$ cat src/rtl/pc_seq_pkg.sv
// Shared constants, next-PC select encoding and log2 helper for the PC sequencer.
package pc_seq_pkg;

  localparam logic [31:0] DefaultResetVector = 32'h0000_0000;
  localparam logic [31:0] DefaultExcVector   = 32'h0000_0180;

  typedef enum logic [2:0] {
    SelSeq,
    SelBranch,
    SelJump,
    SelJumpReg,
    SelReturn,
    SelExc,
    SelHold
  } next_sel_e;

  // Smallest n with 2**n >= value; exact for the power-of-two STEP values.
  function automatic int unsigned log2_ceil(input int unsigned value);
    int unsigned result = 0;
    for (int unsigned i = 0; i < 32; i++) begin
      if ((64'd1 << i) < 64'(value)) result = i + 1;
    end
    return result;
  endfunction

endpackage

$ cat src/rtl/pc_ras.sv
// Circular return-address stack: pushing when full overwrites the oldest entry.
module pc_ras #(
  parameter int unsigned WIDTH = 32,
  parameter int unsigned DEPTH = 4
) (
  input  logic             i_clk,
  input  logic             i_reset,
  input  logic             i_push,
  input  logic             i_pop,
  input  logic [WIDTH-1:0] i_push_data,
  output logic [WIDTH-1:0] o_top,
  output logic             o_empty,
  output logic             o_full
);

  localparam int unsigned PtrW = (DEPTH > 1) ? $clog2(DEPTH) : 1;
  localparam int unsigned CntW = $clog2(DEPTH + 1);
  localparam logic [PtrW-1:0] LastIdx = PtrW'(DEPTH - 1);
  localparam logic [CntW-1:0] FullCnt = CntW'(DEPTH);

  logic [WIDTH-1:0] r_mem [DEPTH];
  logic [PtrW-1:0]  r_top;
  logic [CntW-1:0]  r_count;
  logic [PtrW-1:0]  w_top_inc;
  logic [PtrW-1:0]  w_top_dec;
  logic             w_replace;

  assign w_top_inc = (r_top == LastIdx) ? '0 : r_top + PtrW'(1);
  assign w_top_dec = (r_top == '0) ? LastIdx : r_top - PtrW'(1);
  // Simultaneous pop and push keeps the depth and just rewrites the top slot.
  assign w_replace = i_push && i_pop && (r_count != '0);

  always_ff @(posedge i_clk) begin
    if (i_reset) begin
      r_top   <= '0;
      r_count <= '0;
    end else if (w_replace) begin
      r_top <= r_top;
    end else if (i_push) begin
      r_top <= w_top_inc;
      if (r_count != FullCnt) r_count <= r_count + CntW'(1);
    end else if (i_pop && (r_count != '0)) begin
      r_top   <= w_top_dec;
      r_count <= r_count - CntW'(1);
    end
  end

  always_ff @(posedge i_clk) begin
    if (!i_reset) begin
      if (w_replace) begin
        r_mem[r_top] <= i_push_data;
      end else if (i_push) begin
        r_mem[w_top_inc] <= i_push_data;
      end
    end
  end

  assign o_top   = r_mem[r_top];
  assign o_empty = (r_count == '0);
  assign o_full  = (r_count == FullCnt);

endmodule

$ cat src/rtl/pc_sequencer.sv
// Program-counter sequencer: prioritised next-PC selection, return-address stack,
// alignment fault and redirect flush.
module pc_sequencer
  import pc_seq_pkg::*;
#(
  parameter int unsigned      WIDTH        = 32,
  parameter int unsigned      STEP         = 4,
  parameter logic [WIDTH-1:0] RESET_VECTOR = WIDTH'(DefaultResetVector),
  parameter logic [WIDTH-1:0] EXC_VECTOR   = WIDTH'(DefaultExcVector),
  parameter int unsigned      RAS_DEPTH    = 4
) (
  input  logic             i_clk,
  input  logic             i_reset,
  input  logic             i_stall,
  input  logic             i_branch_taken,
  input  logic [WIDTH-1:0] i_branch_offset,
  input  logic             i_jump,
  input  logic [WIDTH-1:0] i_jump_target,
  input  logic             i_jump_reg,
  input  logic [WIDTH-1:0] i_reg_target,
  input  logic             i_call,
  input  logic             i_return,
  input  logic             i_exception,
  output logic [WIDTH-1:0] o_pc_result,
  output logic [WIDTH-1:0] o_pc_add_result,
  output logic             o_flush,
  output logic             o_misaligned,
  output logic             o_ras_err,
  output logic             o_ras_empty,
  output logic             o_ras_full,
  output logic [WIDTH-1:0] o_advance_count
);

  localparam int unsigned      StepShift = log2_ceil(STEP);
  localparam logic [WIDTH-1:0] StepInc   = WIDTH'(STEP);
  localparam logic [WIDTH-1:0] AlignMask = WIDTH'(STEP - 1);

  logic [WIDTH-1:0] r_pc;
  logic             r_flush;
  logic             r_misaligned;
  logic             r_ras_err;
  logic [WIDTH-1:0] r_advance_count;

  next_sel_e        w_sel;
  logic [WIDTH-1:0] w_pc_add;
  logic [WIDTH-1:0] w_branch_target;
  logic [WIDTH-1:0] w_target;
  logic [WIDTH-1:0] w_next_pc;
  logic             w_redirect;
  logic             w_misaligned;
  logic             w_ras_err_set;
  logic             w_advance;
  logic             w_push;
  logic             w_pop;
  logic [WIDTH-1:0] w_ras_top;
  logic             w_ras_empty;
  logic             w_ras_full;

  assign w_pc_add        = r_pc + StepInc;
  assign w_branch_target = w_pc_add + (i_branch_offset << StepShift);

  always_comb begin
    w_sel         = SelSeq;
    w_ras_err_set = 1'b0;
    if (i_exception) begin
      w_sel = SelExc;
    end else if (i_stall) begin
      w_sel = SelHold;
    end else if (i_return) begin
      // An empty stack degrades the return to a plain sequential step.
      if (w_ras_empty) w_ras_err_set = 1'b1;
      else             w_sel         = SelReturn;
    end else if (i_jump_reg) begin
      w_sel = SelJumpReg;
    end else if (i_jump) begin
      w_sel = SelJump;
    end else if (i_branch_taken) begin
      w_sel = SelBranch;
    end
  end

  always_comb begin
    w_target   = w_pc_add;
    w_redirect = 1'b1;
    case (w_sel)
      SelExc:     w_target = EXC_VECTOR;
      SelReturn:  w_target = w_ras_top;
      SelJumpReg: w_target = i_reg_target;
      SelJump:    w_target = i_jump_target;
      SelBranch:  w_target = w_branch_target;
      default:    w_redirect = 1'b0;
    endcase
  end

  assign w_misaligned = w_redirect && ((w_target & AlignMask) != '0);
  assign w_next_pc    = (w_sel == SelHold) ? r_pc :
                        w_redirect         ? (w_target & ~AlignMask) : w_pc_add;
  assign w_advance    = !i_stall || i_exception;

  assign w_pop  = (w_sel == SelReturn);
  assign w_push = i_call && ((w_sel == SelJump) || (w_sel == SelJumpReg) ||
                             (w_sel == SelReturn));

  pc_ras #(
    .WIDTH (WIDTH),
    .DEPTH (RAS_DEPTH)
  ) u_ras (
    .i_clk       (i_clk),
    .i_reset     (i_reset),
    .i_push      (w_push),
    .i_pop       (w_pop),
    .i_push_data (w_pc_add),
    .o_top       (w_ras_top),
    .o_empty     (w_ras_empty),
    .o_full      (w_ras_full)
  );

  always_ff @(posedge i_clk) begin
    if (i_reset) begin
      r_pc            <= RESET_VECTOR;
      r_flush         <= 1'b0;
      r_misaligned    <= 1'b0;
      r_ras_err       <= 1'b0;
      r_advance_count <= '0;
    end else begin
      r_pc    <= w_next_pc;
      r_flush <= w_redirect;
      if (w_misaligned)  r_misaligned    <= 1'b1;
      if (w_ras_err_set) r_ras_err       <= 1'b1;
      if (w_advance)     r_advance_count <= r_advance_count + WIDTH'(1);
    end
  end

  assign o_pc_result     = r_pc;
  assign o_pc_add_result = w_pc_add;
  assign o_flush         = r_flush;
  assign o_misaligned    = r_misaligned;
  assign o_ras_err       = r_ras_err;
  assign o_ras_empty     = w_ras_empty;
  assign o_ras_full      = w_ras_full;
  assign o_advance_count = r_advance_count;

endmodule

$ cat config.mk
export PLATFORM = asap7
export DESIGN_NAME = pc_sequencer
export DESIGN_NICKNAME = d
export VERILOG_FILES = /design/src/rtl/pc_seq_pkg.sv /design/src/rtl/pc_ras.sv /design/src/rtl/pc_sequencer.sv
export SDC_FILE = /design/constraint.sdc
export NUM_CORES = 1
export LEC_CHECK = 0
export BUFFER_PORTS_ARGS = -buffer_cell BUFx3_ASAP7_75t_R
export CORE_MARGIN = 2.5
export CORE_UTILIZATION = 51
export CORNER = TC
export DETAILED_ROUTE_END_ITERATION = 8
export PLACE_DENSITY = 0.73
export SLEW_MARGIN = 20
export SYNTH_ARGS = -nofsm -noshare
export SYNTH_HDL_FRONTEND = slang
export SYNTH_SLANG_ARGS = --single-unit
$ cat constraint.sdc
# times in ps, capacitances in fF
create_clock -name i_clk -period 1022 [get_ports i_clk]
set_clock_uncertainty 20 [all_clocks]
set_input_delay 102.2 -clock i_clk [delete_from_list [all_inputs] [get_ports i_clk]]
set_output_delay 102.2 -clock i_clk [all_outputs]
set_load 2 [all_outputs]
$ cat asap7_excerpts/config.mk
# From asap7/config.mk (excerpt)
# The design's config.mk overrides what is set with ?=.
export DONT_USE_CELLS          = *x1p*_ASAP7* *xp*_ASAP7*
export DONT_USE_CELLS          += SDF* ICG*
export IO_PLACER_H             ?= M4
export IO_PLACER_V             ?= M5
export PLACE_DENSITY ?= 0.60
export MIN_ROUTING_LAYER       ?= M2
export MIN_CLK_ROUTING_LAYER   ?= M4
export MAX_ROUTING_LAYER       ?= M7
$ cat asap7_excerpts/tech.lef
# From asap7/lef/asap7_tech_1x_201209.lef (excerpt)
LAYER M1
  TYPE ROUTING ;
  DIRECTION VERTICAL ;
  PITCH 0.036 ;
  WIDTH 0.018 ;
END M1
LAYER M2
  TYPE ROUTING ;
  DIRECTION HORIZONTAL ;
  WIDTH 0.018 ;
  PITCH 0.045 0.036 ;
END M2
LAYER M3
  TYPE ROUTING ;
  DIRECTION VERTICAL ;
  PITCH 0.036 ;
  WIDTH 0.018 ;
END M3
LAYER M4
  TYPE ROUTING ;
  DIRECTION HORIZONTAL ;
  PITCH 0.048 ;
  WIDTH 0.024 ;
END M4
LAYER M5
  TYPE ROUTING ;
  DIRECTION VERTICAL ;
  PITCH 0.048 ;
  WIDTH 0.024 ;
END M5
LAYER M6
  TYPE ROUTING ;
  DIRECTION HORIZONTAL ;
  PITCH 0.064 ;
  WIDTH 0.032 ;
END M6
LAYER M7
  TYPE ROUTING ;
  DIRECTION VERTICAL ;
  PITCH 0.064 ;
  WIDTH 0.032 ;
  TYPE ROUTING ;
  DIRECTION VERTICAL ;
END M7
# From asap7/lef/asap7sc7p5t_28_R_1x_220121a.lef (excerpt)
SITE asap7sc7p5t
  CLASS CORE ;
  SIZE 0.054 BY 0.270 ;
END asap7sc7p5t
$ cat asap7_excerpts/setRC.tcl
# From asap7/setRC.tcl (excerpt)
# Resistance in kohm and capacitance in fF, per um of wire. Final timing uses extracted values instead.
set_layer_rc -layer M2 -resistance 4.62311E-02 -capacitance 1.84542E-01
set_layer_rc -layer M3 -resistance 3.63251E-02 -capacitance 1.53955E-01
set_layer_rc -layer M4 -resistance 2.03083E-02 -capacitance 1.89434E-01
set_layer_rc -layer M5 -resistance 1.93005E-02 -capacitance 1.71593E-01
set_layer_rc -layer M6 -resistance 1.18619E-02 -capacitance 1.76146E-01
set_layer_rc -layer M7 -resistance 1.25311E-02 -capacitance 1.47030E-01
set_wire_rc -signal -resistance 3.23151E-02 -capacitance 1.73323E-01
set_wire_rc -clock -resistance 5.13971E-02 -capacitance 1.44549E-01
$ cat asap7_excerpts/cells.lib
/* An excerpt, not the whole library; the values are those that the flow read. It holds, for a
   selection of cell families, the type with the most instances after synthesis of the first run.
   Some cells of the worst setup path after layout of the first run are included. Some of that
   path's arcs have their delay table, with only the index points near the path's slews and loads.
   Of an arc's conditions, only those that set its delay on the path are kept. The other tables are
   samples, cut to their first index points. Units and nominal conditions, the same in each file,
   are given once. Everything else is left out. */
/* asap7/lib/NLDM/asap7sc7p5t_AO_RVT_TT_nldm_211120.lib.gz */
library (asap7sc7p5t_AO_RVT_TT_nldm_211120) {
  delay_model : table_lookup;
  capacitive_load_unit (1,ff);
  leakage_power_unit : "1pW";
  time_unit : "1ps";
  voltage_unit : "1V";
  nom_temperature : 25;
  nom_voltage : 0.7;
  operating_conditions (PVT_0P7V_25C) {
    process : 1;
    temperature : 25;
    voltage : 0.7;
  }
  power_lut_template (power_template_7x7_x1) {
    variable_1 : input_transition_time;
    variable_2 : total_output_net_capacitance;
  }
  cell (AO21x1_ASAP7_75t_R) {
    area : 0.08748;
    leakage_power () {
      value : 121.333;
    }
    pin (Y) {
      direction : output;
      function : "(A1 * A2) + (B)";
      max_capacitance : 46.08;
      internal_power () {
        related_pin : "B";
        when : "(!A1 * !A2)";
        rise_power (power_template_7x7_x1) {
          index_1 ("5, 10");
          index_2 ("0.72, 1.44");
          values ( \
            "0.101072, 0.105126", \
            "0.096912, 0.100737" \
          );
        }
      }
    }
    pin (A1) {
      direction : input;
      capacitance : 0.556025;
      rise_capacitance : 0.556025;
      fall_capacitance : 0.547479;
    }
    pin (A2) {
      direction : input;
      capacitance : 0.57002;
      rise_capacitance : 0.57002;
      fall_capacitance : 0.56961;
    }
    pin (B) {
      direction : input;
      capacitance : 0.570737;
      rise_capacitance : 0.56451;
      fall_capacitance : 0.570737;
    }
  }
}
/* asap7/lib/NLDM/asap7sc7p5t_INVBUF_RVT_TT_nldm_220122.lib.gz */
library (asap7sc7p5t_INVBUF_RVT_TT_nldm_211120) {
  lu_table_template (delay_template_7x7_x1) {
    variable_1 : input_net_transition;
    variable_2 : total_output_net_capacitance;
  }
  cell (BUFx3_ASAP7_75t_R) {
    area : 0.08748;
    pin (Y) {
      direction : output;
      function : "A";
      max_capacitance : 92.16;
      timing () {
        related_pin : "A";
        timing_sense : positive_unate;
        timing_type : combinational;
        cell_rise (delay_template_7x7_x1) {
          index_1 ("20, 40, 80");
          index_2 ("1.44, 2.88, 5.76");
          values ( \
            "20.3993, 22.7706, 26.961", \
            "25.6271, 28.069, 32.3295", \
            "32.6833, 35.2581, 39.5581" \
          );
        }
      }
    }
    pin (A) {
      direction : input;
      capacitance : 0.62959;
      rise_capacitance : 0.62959;
      fall_capacitance : 0.629566;
    }
  }
  cell (INVx1_ASAP7_75t_R) {
    area : 0.04374;
    leakage_power () {
      value : 51.1588;
    }
    pin (Y) {
      direction : output;
      function : "!A";
      max_capacitance : 46.08;
    }
    pin (A) {
      direction : input;
      capacitance : 0.619928;
      rise_capacitance : 0.619928;
      fall_capacitance : 0.619647;
    }
  }
}
/* asap7/lib/NLDM/asap7sc7p5t_SEQ_RVT_TT_nldm_220123.lib */
library (asap7sc7p5t_SEQ_RVT_TT_nldm_220123) {
  lu_table_template (delay_template_7x7) {
    variable_1 : input_net_transition;
    variable_2 : total_output_net_capacitance;
  }
  power_lut_template (passive_power_template_7x1) {
    variable_1 : input_transition_time;
  }
  cell (DFFHQNx1_ASAP7_75t_R) {
    area : 0.2916;
    leakage_power () {
      value : 229.737;
    }
    pin (QN) {
      direction : output;
      function : "IQN";
      max_capacitance : 46.08;
      timing () {
        related_pin : "CLK";
        timing_sense : non_unate;
        timing_type : rising_edge;
        cell_fall (delay_template_7x7) {
          index_1 ("20, 40, 80");
          index_2 ("11.52, 23.04");
          values ( \
            "97.0178, 135.181", \
            "102.663, 140.816", \
            "110.403, 148.556" \
          );
        }
      }
    }
    pin (CLK) {
      direction : input;
      capacitance : 0.474736;
      rise_capacitance : 0.474467;
      fall_capacitance : 0.474736;
      internal_power () {
        when : "(!D * !QN)";
        fall_power (passive_power_template_7x1) {
          index_1 ("5, 10");
          values ( \
            "0.573837, 0.570405" \
          );
        }
      }
    }
    pin (D) {
      direction : input;
      capacitance : 0.558822;
      rise_capacitance : 0.558822;
      fall_capacitance : 0.555706;
    }
    ff (IQN,IQNN) {
      clocked_on : "CLK";
      next_state : "!D";
    }
  }
}
/* asap7/lib/NLDM/asap7sc7p5t_SIMPLE_RVT_TT_nldm_211120.lib.gz */
library (asap7sc7p5t_SIMPLE_RVT_TT_nldm_211120) {
  lu_table_template (delay_template_7x7_x1) {
    variable_1 : input_net_transition;
    variable_2 : total_output_net_capacitance;
  }
  cell (OR4x1_ASAP7_75t_R) {
    area : 0.10206;
    pin (Y) {
      direction : output;
      function : "(A) + (B) + (C) + (D)";
      max_capacitance : 46.08;
      timing () {
        related_pin : "A";
        timing_sense : positive_unate;
        timing_type : combinational;
        cell_fall (delay_template_7x7_x1) {
          index_1 ("80, 160");
          index_2 ("5.76, 11.52, 23.04");
          values ( \
            "71.8602, 91.7959, 129.553", \
            "84.9738, 105.066, 143.264" \
          );
        }
      }
    }
    pin (A) {
      direction : input;
      capacitance : 0.596175;
      rise_capacitance : 0.596175;
      fall_capacitance : 0.592498;
    }
    pin (B) {
      direction : input;
      capacitance : 0.551855;
      rise_capacitance : 0.541074;
      fall_capacitance : 0.551855;
    }
    pin (C) {
      direction : input;
      capacitance : 0.547777;
      rise_capacitance : 0.537029;
      fall_capacitance : 0.547777;
    }
    pin (D) {
      direction : input;
      capacitance : 0.567232;
      rise_capacitance : 0.554792;
      fall_capacitance : 0.567232;
    }
  }
  cell (XNOR2x2_ASAP7_75t_R) {
    area : 0.16038;
    pin (Y) {
      direction : output;
      function : "(A * B) + (!A * !B)";
      max_capacitance : 92.16;
      timing () {
        related_pin : "B";
        timing_sense : negative_unate;
        timing_type : combinational;
        when : "!A";
        cell_rise (delay_template_7x7_x1) {
          index_1 ("10, 20");
          index_2 ("5.76, 11.52");
          values ( \
            "39.0257, 50.5758", \
            "42.0367, 53.5888" \
          );
        }
      }
    }
    pin (A) {
      direction : input;
      capacitance : 0.972655;
      rise_capacitance : 0.968393;
      fall_capacitance : 0.972655;
    }
    pin (B) {
      direction : input;
      capacitance : 0.940348;
      rise_capacitance : 0.940348;
      fall_capacitance : 0.83577;
    }
  }
}
## Cells and area after synthesis of the first run, for the excerpt's cell types

Instances and area:

| cell type | number | total area (µm²) |
|---|---|---|
| DFFHQNx1 | 192 | 55.987 |
| AO21x1 | 178 | 15.571 |
| INVx1 | 172 | 7.523 |
| XNOR2x2 | 54 | 8.661 |
| OR4x1 | 15 | 1.531 |
| BUFx3 | 10 | 0.875 |
| other types (38) | 1,024 | 105.778 |
| all cells | 1,645 | 195.926 |

## Cell delays on the worst setup path of the routed design of the first run

Extracted parasitics: loads include the wires, and delays are computed at the effective capacitance, not at the whole load.

- Kind: register to output
- Launch clock arrival: 90.0 ps

Arcs:

| cell type | pins | edges | input wire delay (ps) | input transition (ps) | fanout | output load (fF) | cell delay (ps) | output arrival (ps) |
|---|---|---|---|---|---|---|---|---|
| DFFHQNx1 | CLK to QN | rise to fall | 0.0 | 20.7 | 18 | 17.57 | 113.0 | 203.0 |
| OR4x1 | A to Y | fall to fall | 9.4 | 142.9 | 13 | 12.80 | 104.1 | 316.5 |
| OR3x2 | B to Y | fall to fall | 4.7 | 103.4 | 23 | 22.21 | 91.3 | 412.4 |
| OR3x2 | C to Y | fall to fall | 9.7 | 97.6 | 7 | 4.92 | 59.0 | 481.2 |
| OR3x1 | C to Y | fall to fall | 0.7 | 29.5 | 2 | 1.58 | 37.0 | 519.0 |
| XNOR2x2 | B to Y | fall to rise | 0.2 | 18.7 | 9 | 8.78 | 46.8 | 566.0 |
| BUFx3 | A to Y | rise to rise | 2.3 | 46.7 | 1 | 2.24 | 28.1 | 596.4 |

- Arrival: 596.6 ps
- Data required time: 899.8 ps
- Path slack: 303.2 ps

==> Implementation_results.wiki, run 1 <==
{| class="wikitable"
! Metric !! Value
|-
| Status || finished clean
|-
| Floorplan die area || 605.2 sq um
|-
| Final Core Density || 57.55%
|-
| Sequential cell area || 56.02 sq um
|-
| Combined area of all synthesized cells || 195.9 sq um
|-
| Total area of multi-input combinational cells || 122.9 sq um
|-
| Core Rows || 71
|-
| Share of post-route cells with drive strength above 1 || 34.99%
|-
| Maximum Capacitance Violations || 0
|-
| Per-cell via count in the routed design || 8.196
|-
| Starting density of the core || 52.28%
|-
| Slew Limit Headroom || 22.59%
|-
| Number of buffer cells added on primary ports || 199
|-
| Total leakage power || 189.9 nW
|-
| Dominant synthesized flop cell || DFFHQNx1
|-
| Hold Crit Class || input port to flop
|-
| Worst-case setup margin in the final layout || 303.2 ps
|-
| Final estimated routing congestion in global placement || 0.5978
|-
| First-pass GRT wire length || 7.640 mm
|-
| Setup-violating endpoint count in the final report || 0
|-
| Core region area || 374.7 sq um
|-
| Comb power frac || 34.9%
|-
| Achievable clock frequency || 1391 MHz
|-
| Post-route DRC violation count || 0
|-
| HPWL after DPL || 3.766 mm
|-
| Count of different cell masters after synthesis || 44
|-
| Post-synthesis instance total || 1645
|-
| M3 wire length || 2.152 mm
|-
| Signed area change from the synthesized netlist to the final layout || 10.08%
|-
| Horizontal die dimension || 24.60 um
|-
| Total via count after detailed routing || 15638
|-
| Number of fillers in the final layout || 1971
|-
| Setup_tns || 0 ps
|-
| Tmin final || 718.8 ps
|-
| Maximum vdd drop || 1.521 mV
|-
| Drt wl/cell || 2.668 um
|-
| Die Y || 24.60 um
|-
| Register bit count reported by yosys || 192
|-
| Quantity of hold-fixing buffers added after cts || 0
|-
| Vias in the first global route || 13391
|-
| Final slew viol count || 0
|-
| RSZ-0062 raised after global routing || false
|-
| PwrDens || 3901 mW/mm^2
|-
| Cell Int Power || 572.2 uW
|-
| Total number of nets in the final design || 1860
|-
| Worst endpoint data arrival time || 597 ps
|-
| Slew at the pin with the worst max-slew slack || 247.7 ps
|-
| Endpoint required time on the critical path || 900 ps
|-
| Maximum count of clock buffers along a single path || 2
|-
| Seq/Total Area, Yosys || 28.58%
|-
| Postcts setup bufs || 0
|-
| Post-route fraction of the period consumed by the critical path || 70.34%
|-
| Sort of element at the start of the critical path || flop
|-
| Wire length the detailed router placed on M2 || 1.900 mm
|-
| Warnings from Yosys || 1
|-
| Sink Count || 192
|-
| Total clock buffers created by CTS || 17
|-
| DP Worst Slack || 366.7 ps
|-
| Clock network latency to the later pin of the worst-skew pair || 90 ps
|-
| Number of failing hold endpoints at the final stage || 0
|-
| Routed wire length || 5.091 mm
|-
| Worst Path Max Fanout || 23
|-
| Critical path type || flop to output pin
|-
| Switching power summed over all nets || 269.0 uW
|-
| Antenna-violating nets left || 0
|-
| Most frequent cells in the layout || BUFx3 (207), DFFHQNx1 (191), AO21x1 (176)
|-
| Post-synthesis average cell area || 0.1191 sq um
|-
| Global-route congestion overflow total || 0
|-
| Clock root cell || BUFx4
|-
| Clock network fraction of design power || 23.2%
|-
| Global-route usage over all layers || 9.786%
|-
| Number of placed I/O pins || 206
|-
| Max H-tree Level || 4
|-
| Maximum number of pins on one net before global-route repair || 97
|-
| DR WL M4 || 745 um
|-
| First-pass detailed-route iteration total || 4
|-
| N_diodes || 0
|-
| Iter 0 DRT Violations || 467
|-
| Net switching share of the total power || 31.97%
|-
| Share of total power in sequential cells || 42.0%
|-
| Commonest non-fill, non-tap cell in the layout || BUFx3
|-
| Post-CTS Resized || 0
|-
| TritonCTS clock tree || built
|-
| Share of flip-flops with an asynchronous set or reset after synthesis || 0%
|-
| Clock slew at reported path FFs || 21 ps
|-
| Type of element capturing the critical path || output pin
|}
## worst max-delay path, stage by stage, from the launching register on
cell and delay (ps):
DFFHQNx1 113, OR4x1 104, OR3x2 91, OR3x2 59, OR3x1 37, XNOR2x2 47
BUFx3 28
## flip-flops by register name (all words and copies together) (netlist names), named ones only
signal           cells
o_ras_err            1
o_misaligned         1
o_flush              1
u_ras.r_top          2
u_ras.r_count        3
o_advance_count     32
o_pc_result         30
u_ras.r_mem        120
## logic make-up (layout without fill, tap and decap cells)
group | Yosys count | after routing | synth area share, %
simple gates | 565 | 565 | 26.30
compound gates | 505 | 505 | 29.52
buf+inv | 296 | 414 | 8.714
flops | 192 | 192 | 28.58
xor+xnor | 69 | 69 | 5.656
fa+ha+maj | 17 | 17 | 1.213
other cells | 1 | 4 | 0.02232
## power groups by stage
stage	combinational, mW	sequential, mW	clock, mW
after floorplan	0.254	0.352	0
after global placement	0.289	0.361	0
after detailed placement	0.291	0.362	0
after CTS	0.293	0.353	0.196
after global routing	0.307	0.356	0.203
final	0.293	0.353	0.195
## cell usage after synthesis, types with 36 or more instances
cell type,number,area (sq um)
DFFHQNx1,192,55.99
AO21x1,178,15.57
INVx1,172,7.523
NAND2x1,167,14.61
BUFx2,109,7.946
OA21x2,101,10.31
AND3x1,94,8.223
NOR2x1,84,7.348
OA211x2,61,7.115
OR3x1,61,5.336
AND2x2,59,5.161
AO221x1,58,8.456
XNOR2x2,54,8.661
OR2x2,36,3.149
## routing by layer
metal	vias up	global-route usage, %
M5	2	3.719
M7	-	0
M1	5909	-
M2	8361	23.61
M6	0	0
M4	185	3.517
M3	1181	17.22
## worst paths after layout
kind                         end         startpoint  cells after the start  slack (ps)
max          o_pc_add_result[29]     o_pc_result[2]                      6         303
min              o_pc_result[14]            i_reset                      2          28
max reg2reg      o_pc_result[31]     o_pc_result[2]                     10         344
min reg2reg    u_ras.r_mem[0][3]  u_ras.r_mem[0][3]                      2          45
## area by class of cell
| class | instances | area share [%] |
|---|---|---|
| Inverter | 172 | 3.495 |
| Timing Repair Buffer | 210 | 8.599 |
| Multi-Input combinational cell | 1156 | 56.96 |
| Tie cell | 4 | 0.08113 |
| Tap cell | 142 | 1.920 |
| Clock inverter | 10 | 0.8586 |
| Clock buffer | 22 | 2.109 |
| Sequential cell | 192 | 25.97 |
## per-stage QoR
stage	area, sq um	hold slack (ps)	total power, mW	instances
2_1_floorplan	196.1	43.64	0.6061	1648
3_3_place_gp	209.0	44.77	0.6503	1874
3_5_place_dp	209.0	45.13	0.6524	1874
4_1_cts	215.4	21.72	0.8421	1906
5_1_grt	215.7	22.77	0.8665	1908
6_report	215.7	27.96	0.8414	1908
Note: power is estimated with default switching activity, not from simulation.
==> inputs of run 2 (changes only) <==
--- a/config.mk
+++ b/config.mk
@@ -5,12 +5,13 @@
 export SDC_FILE = /design/constraint.sdc
 export NUM_CORES = 1
 export LEC_CHECK = 0
+export ABC_AREA = 1
 export BUFFER_PORTS_ARGS = -buffer_cell BUFx3_ASAP7_75t_R
 export CORE_MARGIN = 2.5
 export CORE_UTILIZATION = 51
 export CORNER = TC
 export DETAILED_ROUTE_END_ITERATION = 8
-export PLACE_DENSITY = 0.73
+export PLACE_DENSITY = 0.74
 export SLEW_MARGIN = 20
 export SYNTH_ARGS = -nofsm -noshare
 export SYNTH_HDL_FRONTEND = slang
==> constraint.sdc (replaced) <==
# times in ps, capacitances in fF
create_clock -name i_clk -period 690 [get_ports i_clk]
set_clock_uncertainty 20 [all_clocks]
set_input_delay 69 -clock i_clk [delete_from_list [all_inputs] [get_ports i_clk]]
set_output_delay 69 -clock i_clk [all_outputs]
set_load 2 [all_outputs]
==> run 2 against run 1 <==
  * Routed wire length is 4.6% lower
  * Cell area down 1.1%
  * Clock-buffer cell count is 3 lower
  * Register-to-register slack got worse by 220 ps
  * Non-clock buffer count up 9
  * First-iteration DRC count is 52% lower
  * Utilization grew 1.3 points
  * Via count decreased by 7.4%
  * Clock power grew 52%
  * Worst hold slack got worse by 24 ps
  * Synthesized area shrank 3.7%
  * Total power grew 42%
  * Largest cell class unchanged
==> Implementation_results.wiki, run 2 <==
{| class="wikitable"
! Metric !! Value
|-
| Final slew viol count || 0 (unchanged)
|-
| Sink Count || 192 (unchanged)
|-
| Max H-tree Level || 4 (unchanged)
|-
| Total number of nets in the final design || 1896 (+1.9%)
|-
| Fraction of synthesized cell area taken by the top area cell type || 29.69% (+1.1 points)
|-
| Number of failing hold endpoints at the final stage || 0 (unchanged)
|-
| PwrDens || 5593 mW/mm^2 (+43%)
|-
| Clock root cell || BUFx4
|-
| Maximum number of pins on one net before global-route repair || 61 (-37%)
|-
| Largest cells by area after synthesis || DFFHQNx1 (30%), AO21x1 (15%), NOR2x1 (12%)
|-
| RSZ-0062 raised after global routing || false
|-
| Sort of element at the start of the critical path || flop
|-
| Final standard cell area without fillers || 213.3 sq um (-1.1%)
|-
| Worst hold slack || 4.340 ps (-23.62 ps)
|-
| Quantity of hold-fixing buffers added after cts || 4 (+4)
|-
| Global-route congestion overflow total || 0 (unchanged)
|-
| Horizontal die dimension || 24.23 um (-1.5%)
|-
| Number of buffer cells added on primary ports || 199 (unchanged)
|-
| Warnings from Yosys || 1 (unchanged)
|-
| Vias in the first global route || 13113 (-2.1%)
|-
| Worst-case setup margin in the final layout || 107.6 ps (-195.6 ps)
|-
| Most frequent cell after synthesis || AO21x1
|-
| Number of fillers in the final layout || 1978 (+0.36%)
|-
| Combined area of all synthesized cells || 188.6 sq um (-3.7%)
|-
| Type of element capturing the critical path || output pin
|-
| Clock network latency to the later pin of the worst-skew pair || 90 ps (about the same)
|-
| Achievable clock frequency || 1717 MHz
|-
| Setup_tns || 0 ps (unchanged)
|-
| Register bit count reported by yosys || 192 (unchanged)
|-
| Seq/Total Area, Yosys || 29.69% (+1.1 points)
|-
| Endpoint required time on the critical path || 601 ps (-299 ps)
|-
| Post-route fraction of the period consumed by the critical path || 84.41%
|-
| Total clock buffers created by CTS || 17 (unchanged)
|-
| Hold worst-path end || o_pc_result[28]
|-
| Leading cell types by count after synthesis || AO21x1 (318), NOR2x1 (254), DFFHQNx1 (192), INVx1 (186), NAND2x1 (179)
|-
| Maximum Capacitance Violations || 0 (unchanged)
|-
| Post-synthesis instance total || 1636 (-0.55%)
|-
| Number of flip-flops under the largest register name || 120 (unchanged)
|-
| Slew Limit Headroom || 25.00% (+2.4 points)
|-
| Post-route DRC violation count || 0 (unchanged)
|-
| Antenna-violating nets left || 0 (unchanged)
|-
| First-pass detailed-route iteration total || 4 (unchanged)
|-
| Cell type with the largest total area after synthesis || DFFHQNx1
|-
| Core Rows || 70 (-1.4%)
|-
| Count of different cell masters after synthesis || 34 (-23%)
|-
| Register with the highest flop count || u_ras.r_mem
|-
| Hold Crit Class || input port to flop
|-
| Post-CTS Resized || 0 (unchanged)
|-
| Global-route usage over all layers || 9.740% (-0.046 points)
|-
| FF-to-FF setup slack || 125 ps (-219 ps)
|-
| Post-DP Area || 205.2 sq um (-1.8%)
|-
| Total leakage power || 177.7 nW (-6.4%)
|-
| Depth of the most critical reg-to-reg path || 16 (+6)
|-
| Signed area change from the synthesized netlist to the final layout || 13.08%
|-
| N_diodes || 0 (unchanged)
|-
| Dominant synthesized flop cell || DFFHQNx1
|-
| Per-cell via count in the routed design || 7.456 (-9.0%)
|-
| DP Worst Slack || 131.2 ps (-235.4 ps)
|-
| Most frequent cells in the layout || AO21x1 (318), NOR2x1 (254), BUFx3 (210)
|-
| Postcts setup bufs || 0 (unchanged)
|-
| HPWL after DPL || 3.794 mm (+0.74%)
|-
| Routed wire length || 4.857 mm (-4.6%)
|-
| Post-synthesis average cell area || 0.1153 sq um (-3.2%)
|-
| End of the worst register-to-register path || o_pc_result[28]
|-
| Iter 0 DRT Violations || 223 (-52%)
|-
| Core region area || 362.3 sq um (-3.3%)
|-
| Drt wl/cell || 2.501 um (-6.3%)
|-
| Worst Path Max Fanout || 12 (-48%)
|-
| First-pass GRT wire length || 7.231 mm (-5.4%)
|-
| TritonCTS clock tree || built
|-
| Number of placed I/O pins || 206 (unchanged)
|-
| Floorplan die area || 587.0 sq um (-3.0%)
|-
| Share of flip-flops with an asynchronous set or reset after synthesis || 0% (unchanged)
|-
| Share of post-route cells with drive strength above 1 || 21.25% (-14 points)
|-
| Critical register-to-register path startpoint || o_pc_result[2]
|-
| Status || finished clean
|-
| Tmin final || 582.4 ps
|-
| Die Y || 24.23 um (-1.5%)
|-
| Maximum count of clock buffers along a single path || 2 (unchanged)
|-
| Setup-violating endpoint count in the final report || 0 (unchanged)
|-
| HP Start || i_reg_target[28]
|-
| Maximum vdd drop || 2.537 mV (+67%)
|-
| Commonest non-fill, non-tap cell in the layout || AO21x1
|-
| Cell depth of the worst hold path || 4 (+2)
|-
| Post-route total power || 1.193 mW (+42%)
|-
| Starting density of the core || 52.05% (-0.23 points)
|-
| Total via count after detailed routing || 14479 (-7.4%)
|-
| Worst endpoint data arrival time || 493 ps (-103 ps)
|-
| Final estimated routing congestion in global placement || 0.6041 (+1.1%)
|-
| Critical path type || flop to output pin
|-
| Clock slew at reported path FFs || 21 ps (about the same)
|-
| Slew at the pin with the worst max-slew slack || 240.0 ps (-7.691 ps)
|}
==> run 2: changes by cell type in the layout (fill, tap and decap cells not counted), moves of 38 or more <==
cell	previous run	this run
AND3x1	94	41
XNOR2x2	54	12
AO221x1	58	0
NOR2x1	84	254
OR3x1	61	11
OA21x2	101	25
OA211x2	61	17
OAI21x1	31	69
AOI21x1	17	85
AO21x1	176	318
==> run 2: metrics by stage <==
stage	util (%)	cells
after floorplan	-	1639
after global placement	56.55	1903
after detailed placement	56.63	1905
after CTS	58.84	1941
after global routing	58.86	1942
final	58.86	1942
==> run 2: worst max-delay path: stages, from the launching register on <==
cell and delay (ps):
DFFHQNx1 102, NOR2x2 48, NAND2x2 46, NOR2x1 27, NAND3x1 51, XOR2x2 45
INVx1 41, BUFx3 34
==> run 2: how the worst max path moves through the flow <==
stage | startpoint | to | slack [ps] | cells after the start
2_1_floorplan | o_pc_result[2] | o_pc_result[17] | 204 | 14
3_3_place_gp | o_pc_result[2] | o_pc_result[28] | 136 | 16
3_5_place_dp | o_pc_result[2] | o_pc_result[28] | 131 | 16
4_1_cts | o_pc_result[2] | o_pc_add_result[23] | 113 | 7
5_1_grt | o_pc_result[2] | o_pc_add_result[23] | 93 | 7
6_report | o_pc_result[2] | o_pc_add_result[23] | 108 | 7
==> run 2: kinds of logic (layout without fill, tap and decap cells) <==
logic type / after synthesis / in the layout / share of synthesized area [%]
AND/OR/NAND/NOR: 578 / 578 / 28.77
adder cells (fa/ha/maj): 7 / 7 / 0.5644
other: 1 / 4 / 0.02319
AO/OA/AOI/OAI: 545 / 545 / 29.98
flip-flops: 192 / 192 / 29.69
XOR/XNOR: 36 / 36 / 3.061
buffers and inverters: 277 / 440 / 7.917
==> run 2: per-layer routing <==
layer | part of all wire, % | GRT usage [%] | routed length (um) | up-vias
M7 | 0 | 0 | 0 | -
M6 | 0.062 | 0 | 3 | 2
M5 | 6.8 | 4.191 | 332 | 6
M4 | 11 | 3.078 | 558 | 185
M3 | 45 | 18.46 | 2169 | 909
M2 | 37 | 21.90 | 1792 | 7679
M1 | - | - | - | 5698
==> run 2: power by group <==
part	total, mW	switching [mW]	internal (mW)
logic	0.389	0.197	0.192
clock network	0.297	0.150	0.147
registers	0.506	0.0553	0.451
total	1.19	0.403	0.790
==> run 2: final cells by class <==
type | count | area (sq um) | area share, %
tie cells | 4 | 0.1750 | 0.08204
well taps | 140 | 4.082 | 1.914
clock inverters | 13 | 3.485 | 1.634
multi-input cells | 1166 | 117.6 | 55.16
flip-flops and latches | 192 | 56.00 | 26.26
repair buffers | 219 | 19.32 | 9.059
clock buffers | 19 | 4.243 | 1.989
inverters | 189 | 8.325 | 3.904
==> inputs of run 3 (changes only) <==
--- a/config.mk
+++ b/config.mk
@@ -11,7 +11,7 @@
 export CORE_UTILIZATION = 51
 export CORNER = TC
 export DETAILED_ROUTE_END_ITERATION = 8
-export PLACE_DENSITY = 0.74
+export PLACE_DENSITY = 0.76
 export SLEW_MARGIN = 20
 export SYNTH_ARGS = -nofsm -noshare
 export SYNTH_HDL_FRONTEND = slang
==> constraint.sdc (replaced) <==
# times in ps, capacitances in fF
create_clock -name i_clk -period 481 [get_ports i_clk]
set_clock_uncertainty 20 [all_clocks]
set_input_delay 48.1 -clock i_clk [delete_from_list [all_inputs] [get_ports i_clk]]
set_output_delay 48.1 -clock i_clk [all_outputs]
set_load 2 [all_outputs]
==> run 3 against run 2 <==
  * Clock power grew 56%
  * Register-to-register slack worse by 120 ps
  * Largest cell class unchanged
  * Utilization increased by 3.8 points
  * Flip-flop and latch count unchanged
  * Critical endpoint is now o_pc_result[30]
==> Implementation_results.wiki, run 3 (same netlist as run 2, synthesis figures left out) <==
{| class="wikitable"
! Metric !! Value
|-
| Status || finished clean
|-
| Core region area || 362.3 sq um (unchanged)
|-
| Total clock buffers created by CTS || 17 (unchanged)
|-
| First-pass GRT wire length || 7.487 mm (+3.5%)
|-
| End of the worst register-to-register path || o_pc_result[30]
|-
| Share of total power in sequential cells || 40.0% (-2.4 points)
|-
| Wire length the detailed router placed on M2 || 1.753 mm (-2.2%)
|-
| Critical register-to-register path startpoint || o_pc_result[8]
|-
| Clock network latency to the later pin of the worst-skew pair || 90 ps (about the same)
|-
| N_diodes || 0 (unchanged)
|-
| Most frequent cells in the layout || AO21x1 (318), BUFx3 (288), NOR2x1 (248)
|-
| Maximum Capacitance Violations || 0 (unchanged)
|-
| Hold Crit Class || input port to flop
|-
| Max H-tree Level || 4 (unchanged)
|-
| Slew Limit Headroom || 30.94% (+5.9 points)
|-
| Signed area change from the synthesized netlist to the final layout || 20.37%
|-
| Post-DP Area || 209.5 sq um (+2.1%)
|-
| Vias in the first global route || 14061 (+7.2%)
|-
| Worst Path Max Fanout || 6 (-6)
|-
| Net switching share of the total power || 31.59% (-2.2 points)
|-
| Slew at the pin with the worst max-slew slack || 221.0 ps (-19.03 ps)
|-
| Final slew viol count || 0 (unchanged)
|-
| Die Y || 24.23 um (unchanged)
|-
| Maximum number of pins on one net before global-route repair || 61 (unchanged)
|-
| Cell depth of the worst hold path || 4 (unchanged)
|-
| First-pass detailed-route iteration total || 4 (unchanged)
|-
| Clock network fraction of design power || 25.7% (+0.8 points)
|-
| Achievable clock frequency || 2107 MHz
|-
| FF-to-FF setup slack || 6 ps (-118 ps)
|-
| Sink Count || 192 (unchanged)
|-
| Total via count after detailed routing || 15215 (+5.1%)
|-
| RSZ-0062 raised after global routing || true
|-
| Per-cell via count in the routed design || 7.242 (-2.9%)
|-
| Switching power summed over all nets || 568.9 uW (+41%)
|-
| Clock root cell || BUFx4
|-
| Number of buffer cells added on primary ports || 199 (unchanged)
|-
| Drt wl/cell || 2.406 um (-3.8%)
|-
| Post-route total power || 1.801 mW (+51%)
|-
| Most frequent cell on the critical path || NOR2x1
|-
| Antenna-violating nets left || 0 (unchanged)
|-
| Starting density of the core || 52.05% (unchanged)
|-
| Register with the highest flop count || u_ras.r_mem
|-
| Critical path, cell by cell || NOR2x1 > NAND2x1 > NOR2x2 > BUFx6f > NAND3x2 > NAND2x1 > XOR2x2 > NOR2x1 > NAND2x1 > NOR2x1 > NOR2x1 > AOI21x1 > INVx1 > AOI21x1 > OAI21x1 > AOI21x1
|-
| Final standard cell area without fillers || 227.0 sq um (+6.4%)
|-
| Combined buffer and inverter count along the critical path || 2 (unchanged)
|-
| Cell Int Power || 1.232 mW (+56%)
|-
| Number of fillers in the final layout || 1936 (-2.1%)
|-
| Floorplan die area || 587.0 sq um (unchanged)
|-
| M3 wire length || 2.372 mm (+9.4%)
|-
| Type of element capturing the critical path || flop
|-
| Endpoint required time on the critical path || 543 ps (-58 ps)
|-
| Share of post-route cells with drive strength above 1 || 28.56% (+7.3 points)
|-
| Global-route usage over all layers || 10.03% (+0.29 points)
|-
| HPWL after DPL || 3.929 mm (+3.6%)
|-
| Final estimated routing congestion in global placement || 0.6051 (+0.17%)
|-
| Global-route congestion overflow total || 0 (unchanged)
|-
| Comb power frac || 34.3% (+1.6 points)
|-
| Tmin final || 474.5 ps
|-
| Depth of the most critical reg-to-reg path || 16 (unchanged)
|-
| Horizontal die dimension || 24.23 um (unchanged)
|-
| DR WL M4 || 632 um (+13%)
|-
| Commonest non-fill, non-tap cell in the layout || AO21x1
|-
| Top Family by Delay on Critical Path || simple AND/OR/NAND/NOR gates
|-
| Worst endpoint data arrival time || 537 ps (+43 ps)
|-
| TritonCTS clock tree || built
|-
| Total number of nets in the final design || 2055 (+8.4%)
|-
| Maximum count of clock buffers along a single path || 2 (unchanged)
|-
| Clock slew at reported path FFs || 21 ps (about the same)
|-
| HP Start || i_jump_target[6]
|-
| Maximum vdd drop || 3.490 mV (+38%)
|-
| Total leakage power || 198.5 nW (+12%)
|-
| PwrDens || 7934 mW/mm^2 (+42%)
|-
| Library cell contributing the largest single delay on the critical path || DFFHQNx1
|-
| Setup-violating endpoint count in the final report || 0 (unchanged)
|-
| Routed wire length || 5.055 mm (+4.1%)
|-
| Iter 0 DRT Violations || 261 (+17%)
|-
| Sort of element at the start of the critical path || flop
|-
| Core Rows || 70 (unchanged)
|-
| Worst hold slack || 4.776 ps (+0.4360 ps)
|-
| Post-route DRC violation count || 0 (unchanged)
|-
| Number of failing hold endpoints at the final stage || 0 (unchanged)
|-
| Slowest Stage Delay on Critical Path || 70 ps (-32 ps)
|-
| Post-route fraction of the period consumed by the critical path || 98.65%
|-
| Hold worst-path end || o_pc_result[6]
|-
| Critical path type || flop to flop
|-
| Number of placed I/O pins || 206 (unchanged)
|-
| Number of flip-flops under the largest register name || 120 (unchanged)
|}
## run 3: timing repair
| action | 4_1_cts | 5_1_grt |
|---|---|---|
| endpoints found under the hold margin | 35 | 4 |
| resized for setup | 3 | 17 |
| setup endpoints to repair | 3 | 22 |
| pin swaps | 2 | 32 |
| setup buffers | 4 | 31 |
| hold buffers | 77 | 4 |
## run 3: power groups by stage
stage,sequential [mW],combinational [mW],clock (mW)
CTS,0.721,0.601,0.465
detailed placement,0.739,0.579,0
finish,0.721,0.618,0.463
global placement,0.737,0.573,0
floorplan,0.732,0.464,0
global route,0.726,0.647,0.479
## run 3: cell type report
type	count	area [sq um]	area share, %
multi-input cells	1166	118.6	52.25
flip-flops and latches	192	56.00	24.67
repair buffers	378	32.41	14.28
inverters	189	8.398	3.699
clock buffers	25	5.905	2.601
well taps	140	4.082	1.798
clock inverters	7	1.429	0.6294
tie cells	4	0.1750	0.07707
## run 3: per-layer routing
metal | vias up | global-route usage [%]
M2 | 8082 | 21.93
M3 | 921 | 19.98
M6 | 2 | 0
M1 | 6013 | -
M5 | 2 | 3.766
M4 | 195 | 3.137
M7 | - | 0
## run 3: how the worst max path moves through the flow
stage,from,end,slack (ps),cells after the start
global route,o_pc_result[8],o_pc_result[30],-5,15
floorplan,o_pc_result[2],o_pc_result[17],2,14
CTS,o_pc_result[9],o_pc_add_result[30],0.5,10
global placement,o_pc_result[3],o_pc_result[28],6,16
detailed placement,o_pc_result[3],o_pc_result[28],3,16
finish,o_pc_result[8],o_pc_result[30],6,16
## run 3: metrics by stage
stage	utilization [%]	std cells	setup slack (ps)	setup TNS (ps)
after global routing	62.66	2101	-5.085	-25.14
after detailed placement	57.82	1953	2.818	0
after CTS	61.55	2066	0.4580	0
final	62.66	2101	6.488	0
after global placement	57.82	1953	6.208	0
after floorplan	-	1639	2.019	0
## run 3: worst min-delay path, stage by stage
cell and delay, ps:
BUFx3 13, NAND2x1 8, AND5x1 27, AOI221x1 13
